[config.mk]
export PLATFORM = ihp-sg13g2
export DESIGN_NAME = rca_mp_sequencer_flat
export DESIGN_NICKNAME = d
export VERILOG_FILES = /design/src/rtl/rca_mp_sequencer_if.sv /design/src/rtl/rca_mp_sequencer.sv /design/src/flat_wrapper.sv
export SDC_FILE = /design/constraint.sdc
export NUM_CORES = 1
export LEC_CHECK = 0
export ABC_AREA = 1
export BUFFER_PORTS_ARGS = -buffer_cell sg13g2_buf_4
export CAP_MARGIN = 20
export CORE_MARGIN = 24
export CORE_UTILIZATION = 38
export CTS_CLUSTER_SIZE = 5
export DETAILED_ROUTE_END_ITERATION = 7
export GPL_TIMING_DRIVEN = 1
export PLACE_DENSITY = 0.68
export SETUP_SLACK_MARGIN = 0.2
export SLEW_MARGIN = 40
export SYNTH_ARGS = -nofsm -noshare
export SYNTH_HDL_FRONTEND = slang
export SYNTH_SLANG_ARGS = --single-unit
[constraint.sdc]
create_clock -name clk -period 6.4 [get_ports clk]
set_clock_uncertainty 0.1 [all_clocks]
set_input_delay 0.96 -clock clk [delete_from_list [all_inputs] [get_ports clk]]
set_output_delay 0.96 -clock clk [all_outputs]
set_load 0.05 [all_outputs]
[src/rtl/rca_mp_sequencer_if.sv]
// Request/result bundle for the multi-precision add sequencer.
// Optional build macro: SUB_EN adds the 'sub' request bit.
interface rca_mp_sequencer_if #(
    parameter int NWORDS = 4
) ();
    logic                   start;
    logic [32*NWORDS-1:0]   a;
    logic [32*NWORDS-1:0]   b;
    logic                   cin;
`ifdef SUB_EN
    logic                   sub;
`endif
    logic                   busy;
    logic                   done;
    logic [32*NWORDS-1:0]   sum;
    logic                   cout;

    modport master (
        output start, a, b, cin,
`ifdef SUB_EN
        output sub,
`endif
        input  busy, done, sum, cout
    );

    modport slave (
        input  start, a, b, cin,
`ifdef SUB_EN
        input  sub,
`endif
        output busy, done, sum, cout
    );
endinterface

[src/rtl/rca_mp_sequencer.sv]
// Multi-precision adder: one 32-bit ripple slice reused over NWORDS words, LSW first.
// Optional build macro: SUB_EN enables a-b via inverted B and forced carry-in.
module rca_mp_sequencer #(
    parameter int NWORDS = 4,
    parameter int IDXW   = 2
) (
    input  logic              clk,
    input  logic              rst,
    rca_mp_sequencer_if.slave bus
);
    localparam logic [IDXW-1:0] LAST = IDXW'(NWORDS - 1);

    typedef enum logic {IDLE, RUN} state_t;

    state_t                  state, state_nxt;
    logic [NWORDS-1:0][31:0] a_reg, b_reg, sum_r;
    logic [IDXW-1:0]         idx;
    logic                    carry;
    logic                    cout_r;
    logic                    done_r;
    logic                    capture, step, last;
    logic [31:0]             b_word;
    logic [32:0]             slice;
`ifdef SUB_EN
    logic                    sub_reg;
`endif

    function automatic logic [32:0] slice_add(input logic [31:0] x,
                                              input logic [31:0] y,
                                              input logic        ci);
        return {1'b0, x} + {1'b0, y} + {32'd0, ci};
    endfunction

    always_ff @(posedge clk) begin
        if (rst) state <= IDLE;
        else     state <= state_nxt;
    end

    always_comb begin
        state_nxt = state;
        case (state)
            IDLE:    if (bus.start) state_nxt = RUN;
            RUN:     if (idx == LAST) state_nxt = IDLE;
            default: state_nxt = IDLE;
        endcase
    end

    // start is only honoured from IDLE, which also covers the done cycle
    always_comb begin
        capture = (state == IDLE) && bus.start;
        step    = (state == RUN);
        last    = step && (idx == LAST);
    end

    // Slice inputs come only from captured registers, never from the ports
`ifdef SUB_EN
    assign b_word = sub_reg ? ~b_reg[idx] : b_reg[idx];
`else
    assign b_word = b_reg[idx];
`endif
    assign slice = slice_add(a_reg[idx], b_word, carry);

    always_ff @(posedge clk) begin
        if (rst) begin
            a_reg   <= '0;
            b_reg   <= '0;
            sum_r   <= '0;
            idx     <= '0;
            carry   <= 1'b0;
            cout_r  <= 1'b0;
            done_r  <= 1'b0;
`ifdef SUB_EN
            sub_reg <= 1'b0;
`endif
        end else begin
            done_r <= last;
            if (capture) begin
                a_reg <= bus.a;
                b_reg <= bus.b;
                idx   <= '0;
`ifdef SUB_EN
                sub_reg <= bus.sub;
                carry   <= bus.sub ? 1'b1 : bus.cin;
`else
                carry   <= bus.cin;
`endif
            end else if (step) begin
                sum_r[idx] <= slice[31:0];
                carry      <= slice[32];
                idx        <= idx + IDXW'(1);
                if (last) cout_r <= slice[32];
            end
        end
    end

    assign bus.busy = (state == RUN);
    assign bus.done = done_r;
    assign bus.sum  = sum_r;
    assign bus.cout = cout_r;
endmodule
[src/flat_wrapper.sv]
// flat-port wrapper written by rule: the top's interface ports become plain ports
module rca_mp_sequencer_flat 
#(
    parameter int NWORDS = 4,
    parameter int IDXW   = 2
)
  (clk, rst, bus_start, bus_a, bus_b, bus_cin, bus_busy, bus_done, bus_sum, bus_cout);
  rca_mp_sequencer_if #(.NWORDS(NWORDS)) bus_i ();
  input  logic clk;
  input  logic rst;
  input wire logic [$bits(bus_i.start)-1:0] bus_start;
  input wire logic [$bits(bus_i.a)-1:0] bus_a;
  input wire logic [$bits(bus_i.b)-1:0] bus_b;
  input wire logic [$bits(bus_i.cin)-1:0] bus_cin;
  output wire logic [$bits(bus_i.busy)-1:0] bus_busy;
  output wire logic [$bits(bus_i.done)-1:0] bus_done;
  output wire logic [$bits(bus_i.sum)-1:0] bus_sum;
  output wire logic [$bits(bus_i.cout)-1:0] bus_cout;
  assign bus_i.start = bus_start;
  assign bus_i.a = bus_a;
  assign bus_i.b = bus_b;
  assign bus_i.cin = bus_cin;
  assign bus_busy = bus_i.busy;
  assign bus_done = bus_i.done;
  assign bus_sum = bus_i.sum;
  assign bus_cout = bus_i.cout;
  rca_mp_sequencer #(.NWORDS(NWORDS), .IDXW(IDXW)) u_core (.clk(clk), .rst(rst), .bus(bus_i));
endmodule
[ihp-sg13g2_excerpts/config.mk]
# From ihp-sg13g2/config.mk (excerpt)
# The design's config.mk overrides what is set with ?=.
export DONT_USE_CELLS += \
sg13g2_lgcp_1 \
sg13g2_sighold \
sg13g2_slgcp_1 \
sg13g2_dfrbp_2
export MIN_ROUTING_LAYER    ?= Metal2
export MAX_ROUTING_LAYER    ?= Metal5
[ihp-sg13g2_excerpts/tech.lef]
# From ihp-sg13g2/lef/sg13g2_tech.lef (excerpt)
LAYER Metal2
  TYPE ROUTING ;
  DIRECTION VERTICAL ;
  PITCH 0.48 ;
  WIDTH 0.20 ;
END Metal2
LAYER Metal3
  TYPE ROUTING ;
  DIRECTION HORIZONTAL ;
  PITCH 0.42 ;
  WIDTH 0.20 ;
END Metal3
LAYER Metal4
  TYPE ROUTING ;
  DIRECTION VERTICAL ;
  PITCH 0.48 ;
  WIDTH 0.20 ;
END Metal4
LAYER Metal5
  TYPE ROUTING ;
  DIRECTION HORIZONTAL ;
  PITCH 0.42 ;
  WIDTH 0.20 ;
END Metal5
# From ihp-sg13g2/lef/sg13g2_stdcell.lef (excerpt)
SITE CoreSite
  CLASS CORE ;
  SIZE 0.48 BY 3.78 ;
END CoreSite
[ihp-sg13g2_excerpts/setRC.tcl]
# From ihp-sg13g2/setRC.tcl (excerpt)
# kohm/um and pF/um, for estimates until the routed wires are extracted.
set_layer_rc -layer Metal2 -resistance 2.53519E-03 -capacitance 1.69121E-04
set_layer_rc -layer Metal3 -resistance 1.54329E-03 -capacitance 1.82832E-04
set_layer_rc -layer Metal4 -resistance 6.31424E-04 -capacitance 1.66454E-04
set_layer_rc -layer Metal5 -resistance 6.84051E-04 -capacitance 8.57431E-05
set_wire_rc -signal -resistance 2.07259E-03 -capacitance 1.73072E-04
set_wire_rc -clock -resistance 2.48603E-03 -capacitance 1.44812E-04
[ihp-sg13g2_excerpts/cells.lib]
/* An excerpt, not the whole library; the values are those that the flow read. It holds, for a
   selection of cell families, the type with the most instances after synthesis. Some cells of the
   worst setup path after layout are included. Some of that path's arcs have their delay table, with
   only the index points near the path's slews and loads. Further tables are examples, with their
   first few index points only. Everything else is left out. */
/* ihp-sg13g2/lib/sg13g2_stdcell_typ_1p20V_25C.lib */
library (sg13g2_stdcell_typ_1p20V_25C) {
  delay_model : table_lookup;
  capacitive_load_unit (1,pf);
  leakage_power_unit : "1pW";
  time_unit : "1ns";
  voltage_unit : "1V";
  input_threshold_pct_fall : 50;
  input_threshold_pct_rise : 50;
  nom_temperature : 25;
  nom_voltage : 1.2;
  output_threshold_pct_fall : 50;
  output_threshold_pct_rise : 50;
  slew_lower_threshold_pct_fall : 20;
  slew_lower_threshold_pct_rise : 20;
  slew_upper_threshold_pct_fall : 80;
  slew_upper_threshold_pct_rise : 80;
  operating_conditions (sg13g2_stdcell_typ_1p20V_25C) {
    process : 1;
    temperature : 25;
    voltage : 1.2;
  }
  power_lut_template (POWER_7x7ds1) {
    variable_1 : input_transition_time;
    variable_2 : total_output_net_capacitance;
  }
  lu_table_template (TIMING_DELAY_7x7ds1) {
    variable_1 : input_net_transition;
    variable_2 : total_output_net_capacitance;
  }
  power_lut_template (passive_POWER_7x1ds1) {
    variable_1 : input_transition_time;
  }
  cell (sg13g2_a21oi_1) {
    area : 9.072;
    cell_leakage_power : 114.477;
    pin (Y) {
      direction : "output";
      function : "!((A1*A2)+B1)";
      timing () {
        related_pin : "A1";
        timing_sense : negative_unate;
        timing_type : combinational;
        cell_fall (TIMING_DELAY_7x7ds1) {
          index_1 ("0.0966, 0.174, 0.3294");
          index_2 ("0.001, 0.0234, 0.039");
          values ( \
            "0.0686326, 0.176287, 0.240891", \
            "0.0868663, 0.213236, 0.281434", \
            "0.112125, 0.271752, 0.351187" \
          );
        }
      }
    }
    pin (A1) {
      direction : "input";
      capacitance : 0.00301392;
    }
    pin (A2) {
      direction : "input";
      capacitance : 0.00304949;
    }
    pin (B1) {
      direction : "input";
      capacitance : 0.00287829;
    }
  }
  cell (sg13g2_buf_1) {
    area : 7.2576;
    pin (X) {
      direction : "output";
      function : "A";
      timing () {
        related_pin : "A";
        timing_sense : positive_unate;
        timing_type : combinational;
        cell_rise (TIMING_DELAY_7x7ds1) {
          index_1 ("0.0186, 0.0966, 0.174, 0.3294");
          index_2 ("0.039, 0.0648");
          values ( \
            "0.158891, 0.230819", \
            "0.192875, 0.26469", \
            "0.214343, 0.286279", \
            "0.246186, 0.317797" \
          );
        }
      }
    }
    pin (A) {
      direction : "input";
      capacitance : 0.00226339;
    }
  }
  cell (sg13g2_dfrbpq_1) {
    area : 48.9888;
    cell_leakage_power : 510.516;
    pin (Q) {
      direction : "output";
      function : "IQ";
      timing () {
        related_pin : "CLK";
        timing_sense : non_unate;
        timing_type : rising_edge;
        cell_rise (TIMING_DELAY_7x7ds1) {
          index_1 ("0.0186, 0.0966");
          index_2 ("0.001, 0.0234");
          values ( \
            "0.156312, 0.221556", \
            "0.193883, 0.259702" \
          );
        }
      }
    }
    pin (CLK) {
      direction : "input";
      capacitance : 0.00276968;
      internal_power () {
        rise_power (passive_POWER_7x1ds1) {
          index_1 ("0.0186, 0.0966");
          values ( \
            "0.0110468, 0.0106605" \
          );
        }
      }
    }
    pin (D) {
      direction : "input";
      capacitance : 0.00141962;
    }
    pin (RESET_B) {
      direction : "input";
      capacitance : 0.00508666;
    }
    ff (IQ,IQN) {
      clear : "RESET_B'";
      clocked_on : "CLK";
      next_state : "D";
    }
  }
  cell (sg13g2_inv_1) {
    area : 5.4432;
    cell_leakage_power : 63.0032;
    pin (Y) {
      direction : "output";
      function : "!(A)";
    }
    pin (A) {
      direction : "input";
      capacitance : 0.00286745;
    }
  }
  cell (sg13g2_inv_2) {
    area : 7.2576;
    pin (Y) {
      direction : "output";
      function : "!(A)";
      timing () {
        related_pin : "A";
        timing_sense : negative_unate;
        timing_type : combinational;
        cell_rise (TIMING_DELAY_7x7ds1) {
          index_1 ("0.0966, 0.174");
          index_2 ("0.0468, 0.078");
          values ( \
            "0.126716, 0.171697", \
            "0.160105, 0.210484" \
          );
        }
      }
    }
    pin (A) {
      direction : "input";
      capacitance : 0.00567488;
    }
  }
  cell (sg13g2_nand2_2) {
    area : 10.8864;
    pin (Y) {
      direction : "output";
      function : "!(A*B)";
      timing () {
        related_pin : "A";
        timing_sense : negative_unate;
        timing_type : combinational;
        cell_rise (TIMING_DELAY_7x7ds1) {
          index_1 ("0.0186, 0.0966");
          index_2 ("0.001, 0.0468");
          values ( \
            "0.0204448, 0.0866931", \
            "0.0389719, 0.129352" \
          );
        }
      }
    }
    pin (A) {
      direction : "input";
      capacitance : 0.00559162;
    }
    pin (B) {
      direction : "input";
      capacitance : 0.00571313;
    }
  }
  cell (sg13g2_o21ai_1) {
    area : 9.072;
    cell_leakage_power : 126.64;
    pin (Y) {
      direction : "output";
      function : "!((A1+A2)*B1)";
      internal_power () {
        related_pin : "B1";
        rise_power (POWER_7x7ds1) {
          index_1 ("0.0186, 0.0966, 0.174");
          index_2 ("0.001, 0.0234");
          values ( \
            "0.00172614, 0.00224959", \
            "0.00156982, 0.00200902", \
            "0.00172095, 0.00186158" \
          );
        }
      }
    }
    pin (A1) {
      direction : "input";
      capacitance : 0.00337155;
    }
    pin (A2) {
      direction : "input";
      capacitance : 0.0033406;
    }
    pin (B1) {
      direction : "input";
      capacitance : 0.00320963;
    }
  }
  cell (sg13g2_xnor2_1) {
    area : 14.5152;
    pin (Y) {
      direction : "output";
      function : "!(A^B)";
      timing () {
        related_pin : "B";
        timing_sense : non_unate;
        timing_type : combinational;
        cell_rise (TIMING_DELAY_7x7ds1) {
          index_1 ("0.0186, 0.0966");
          index_2 ("0.001, 0.0234, 0.039");
          values ( \
            "0.04714, 0.18021, 0.270233", \
            "0.0754391, 0.216223, 0.306536" \
          );
        }
      }
    }
    pin (A) {
      direction : "input";
      capacitance : 0.00562179;
    }
    pin (B) {
      direction : "input";
      capacitance : 0.00508831;
    }
  }
}
-- The excerpt's cells in the synthesized netlist
- cells by type (library cell ; count ; area of all instances (µm²)):
    o21ai_1 ; 395 ; 3583.4
    dfrbpq_1 ; 390 ; 19105.6
    a21oi_1 ; 368 ; 3338.5
    inv_1 ; 309 ; 1681.9
    buf_1 ; 127 ; 921.7
    nand2_2 ; 44 ; 479.0
    xnor2_1 ; 9 ; 130.6
    inv_2 ; 2 ; 14.5
    other types (22) ; 471 ; 4546.8
    total ; 2115 ; 33802.2

-- Cell delays on the worst setup path of the routed design
Loads are pin plus wire capacitance. Wire resistance can move a delay away from a plain table lookup.
- path type: register -> register
- launch clock arrival: 0.3209 ns
- arc by arc (library cell ; pins ; edges ; input wire delay (ns) ; input slew (ns) ; output load (pF) ; arc delay (ns)):
    dfrbpq_1 ; CLK->Q ; rise->rise ; 0.0000 ; 0.0215 ; 0.0070 ; 0.1752
    buf_1 ; A->X ; rise->rise ; 0.0000 ; 0.0387 ; 0.0568 ; 0.2168
    nand2_2 ; A->Y ; rise->fall ; 0.0000 ; 0.2354 ; 0.0239 ; 0.1471
    inv_2 ; A->Y ; fall->rise ; 0.0003 ; 0.1166 ; 0.0731 ; 0.1724
    buf_1 ; A->X ; rise->rise ; 0.0007 ; 0.1610 ; 0.0484 ; 0.2359
    buf_1 ; A->X ; rise->rise ; 0.0018 ; 0.2020 ; 0.0459 ; 0.2385
    nand2_1 ; A->Y ; rise->fall ; 0.0005 ; 0.1924 ; 0.0035 ; 0.0833
    nand3_1 ; C->Y ; fall->rise ; 0.0000 ; 0.0608 ; 0.0100 ; 0.0766
    xor2_1 ; A->X ; rise->rise ; 0.0001 ; 0.0712 ; 0.0140 ; 0.1739
    nand2_2 ; B->Y ; rise->fall ; 0.0001 ; 0.1422 ; 0.0068 ; 0.0808
    nand2_2 ; A->Y ; fall->rise ; 0.0000 ; 0.0644 ; 0.0136 ; 0.0534
    nand2_2 ; A->Y ; rise->fall ; 0.0001 ; 0.0453 ; 0.0073 ; 0.0496
    [15 not listed] ; n/a ; n/a ; n/a ; n/a ; n/a ; n/a
    nand2_2 ; A->Y ; rise->fall ; 0.0002 ; 0.0472 ; 0.0058 ; 0.0468
    nand2_2 ; A->Y ; fall->rise ; 0.0000 ; 0.0353 ; 0.0117 ; 0.0410
    nand2_1 ; A->Y ; rise->fall ; 0.0002 ; 0.0418 ; 0.0070 ; 0.0636
    nand2_2 ; A->Y ; fall->rise ; 0.0001 ; 0.0538 ; 0.0177 ; 0.0567
    nand2_2 ; A->Y ; rise->fall ; 0.0005 ; 0.0523 ; 0.0062 ; 0.0492
    nand2_2 ; A->Y ; fall->rise ; 0.0000 ; 0.0367 ; 0.0202 ; 0.0546
    nand2_2 ; A->Y ; rise->fall ; 0.0005 ; 0.0686 ; 0.0064 ; 0.0546
    nand2b_2 ; B->Y ; fall->rise ; 0.0001 ; 0.0433 ; 0.0100 ; 0.0405
    nand2_1 ; A->Y ; rise->fall ; 0.0001 ; 0.0418 ; 0.0062 ; 0.0599
    nand2_2 ; A->Y ; fall->rise ; 0.0000 ; 0.0492 ; 0.0066 ; 0.0369
    xnor2_1 ; B->Y ; rise->rise ; 0.0001 ; 0.0382 ; 0.0186 ; 0.1604
    a21oi_1 ; A1->Y ; rise->fall ; 0.0003 ; 0.1833 ; 0.0089 ; 0.1337
- arrival time: 3.8787 ns
- required time: 6.4765 ns
- path slack: 2.5978 ns

==> metrics <==
status finished with violations; failing checks fanout limit; crit path max fanout 8; Tightest Pin Transition ~0.48 ns; mux contribution to synthesized area 0%; All-Layer GR Usage roughly a tenth; worst hold path class reg -> reg; Slew Viols, Final 0; clock root buffer buf_16; sequential element share of the synthesized area a little under three fifths; clock sinks between 300 and 400; Skew-Pair Late Insertion Delay ~0.32 ns; H-tree depth 4; drt total wl approximately 89000 um; share of layout cells above drive strength 1 17.8%; Die Span Y 346 um; multi-input logic area 11500 um2; std cell rows 78; Well Taps 0; IO buf count 390; unrepaired setup endpoints after global routing no; Sw Share between 10% and 20%; Global Route Metal3 Usage between 10% and 20%; Inserted Clock Buffers 95; I/O pins roughly 390; GRT busiest layer Metal2; final setup TNS 0 ns; TritonCTS clock tree done; compound-gate portion of the synthesized area about a quarter; Vias/cell roughly 5.6; Leakage between 2000 and 3000 nW; Routed Antenna Nets 0; first drt pass iteration count 5; PwrDens 155 nW/um2; hpwl dp around 73000 um; CP max stage delay approximately 0.24 ns; worst path required time about 6.5 ns; Final #Nets 3303; core area 87900 um2; slowest CP cell buf_1; xor-xnor portion of the synthesized cell area ~1.2%; Post-route DRC 0; total number of yosys warnings 1; GR Metal2 Demand/Resource between 20% and 30%; Die Footprint about 120000 um2; Reg area approximately 19000 um2; vias in the first global route 17900; drt wl/cell 29.4 um; critical path type reg -> reg; first-pass GRT wire length ~130000 um; maximum VDD drop between 5000 and 6000 uV; Critical Path Source Type register; Clock transition at path regs 0.02 ns; Hold Fails Final Rpt 0; hold_buf cts 0; setup bufs post-CTS 0; Slew HR approximately four fifths; worst hold margin about 0.19 ns; max-fanout violation count 1; Final setup viols 0; Simple-Gate Fraction of Synth Area about 8.5%; initial antenna violation count 0; Longest Clk Path Bufs 3; initial core utilization ~38%; internal cell power about 5.9 mW; largest family of logic cells by synthesized area compound AO/OA/AOI/OAI gates; pre-CTS WS between 2 and 3 ns; Area Overhead vs Synth 38.3%; Clock Power Share between 40% and 50%; register share of total power between 40% and 50%; largest net degree at the start of global routing 17; Die Wd approximately 350 um; Max-Cap Viols 0; grt ovf 0; fillers approximately 4800; FF+latch count, synth 390; CP arrival 3.88 ns; Finished Core Util a little over half; final worst setup slack 2.60 ns; diodes inserted 0; combinational share of power between 8 and 9%; post-synthesis cell type count 30; Cell Area, Synth ~34000 um2; Via Count between 15000 and 20000; period utilisation layout 59.4%; mean post-synth cell area between 15 and 20 um2; post-synthesis cell count approximately 2100; Synth Flop Type dfrbpq_1; fin crit period between 3 and 4 ns; Switch Pwr 1.33 mW; post-cts sizing count 0; fmax around 260 MHz; Metal4 Usage GRT 0.168%; drt first-iter violations just under 900; CP most frequent cell nand2_2; crit end category register; Final GP Congestion around 0.6
==> power groups by stage <==
stage | Sequential (mW) | Combinational, mW | Clock [mW]
floorplan | 3.59 | 0.306 | 0
global placement | 3.57 | 0.585 | 0
detailed placement | 3.57 | 0.598 | 0
CTS | 3.55 | 0.602 | 3.10
global route | 3.56 | 0.669 | 3.20
finish | 3.55 | 0.603 | 3.09
==> logic make-up after synthesis <==
| logic type | after synthesis |
|---|---|
| AO/OA/AOI/OAI | 878 |
| XOR/XNOR | 29 |
| buffers and inverters | 471 |
| flip-flops | 390 |
| other | 1 |
| AND/OR/NAND/NOR | 346 |
==> cell usage after synthesis, types with 2 or more instances <==
library cell | n | area share (%)
o21ai_1 | 395 | 11
dfrbpq_1 | 390 | 57
a21oi_1 | 368 | 9.9
inv_1 | 309 | 5.0
nand2_1 | 145 | 3.1
buf_1 | 127 | 2.7
a22oi_1 | 97 | 3.1
nor2_1 | 60 | 1.3
nand2_2 | 44 | 1.4
and2_1 | 36 | 0.97
nand3_1 | 27 | 0.72
xor2_1 | 20 | 0.86
nand2b_1 | 19 | 0.51
a221oi_1 | 17 | 0.73
buf_2 | 10 | 0.27
xnor2_1 | 9 | 0.39
buf_4 | 7 | 0.30
buf_8 | 7 | 0.49
dlygate4sd2_1 | 5 | 0.21
nor2_2 | 5 | 0.16
nor2b_1 | 5 | 0.13
buf_16 | 2 | 0.27
inv_2 | 2 | 0.043
nor3_1 | 2 | 0.054
or2_1 | 2 | 0.054
==> metal layers <==
layer	share of wire (%)	wire, um
Metal4	2.0	1760
Metal2	48	43000
Metal5	0.078	70
Metal3	50	44700
==> cell type report <==
| class | count | area share (%) |
|---|---|---|
| flip-flops and latches | 390 | 40.9 |
| repair buffers | 601 | 15.4 |
| inverters | 312 | 3.67 |
| clock buffers | 97 | 9.41 |
| tie cells | 390 | 6.05 |
| multi-input cells | 1253 | 24.6 |
==> layout by cell type, fill, tap and decap left out <==
cell,n
buf_16,97
a21oi_2,1
nand2_1,145
nand2_2,44
a221oi_1,17
buf_1,211
nor3_1,2
and2_1,36
xor2_1,20
nor2b_1,5
or2_1,2
inv_2,2
dfrbpq_1,390
xnor2_1,9
a21oi_1,368
inv_1,309
nand3_1,27
nor2_1,60
o21ai_1,395
nand2b_2,1
a22oi_1,97
inv_8,1
buf_4,390
nor2_2,5
nand2b_1,19
tiehi,390
==> through the flow <==
step                      instances  power, mW  instance area, um2
after floorplan                2504       3.90               36600
after global placement         2946       4.15               42400
final                          3043       7.24               46800
after global routing           3043       7.43               46800
after CTS                      3043       7.25               46800
after detailed placement       2946       4.17               42400
==> critical path, delay by kind of cell (launching register included) <==
family | cells | cell delay, ns
AND/OR/NAND/NOR | 31 | 2.04
buffers and inverters | 4 | 0.87
XOR/XNOR | 2 | 0.33
flip-flops | 1 | 0.18
AO/OA/AOI/OAI | 1 | 0.13
==> final timing paths <==
kind	start	endpoint	slack (ns)	cells after the start
setup / recovery	u_core.idx[1]	u_core.bus.sum[62]	2.60	38
hold / removal	u_core.bus.sum[112]	u_core.bus.sum[112]	0.19	2
setup reg to reg	u_core.idx[1]	u_core.bus.sum[62]	2.60	38
hold reg to reg	u_core.bus.sum[112]	u_core.bus.sum[112]	0.19	2
Power figures use the tool's default switching activity.
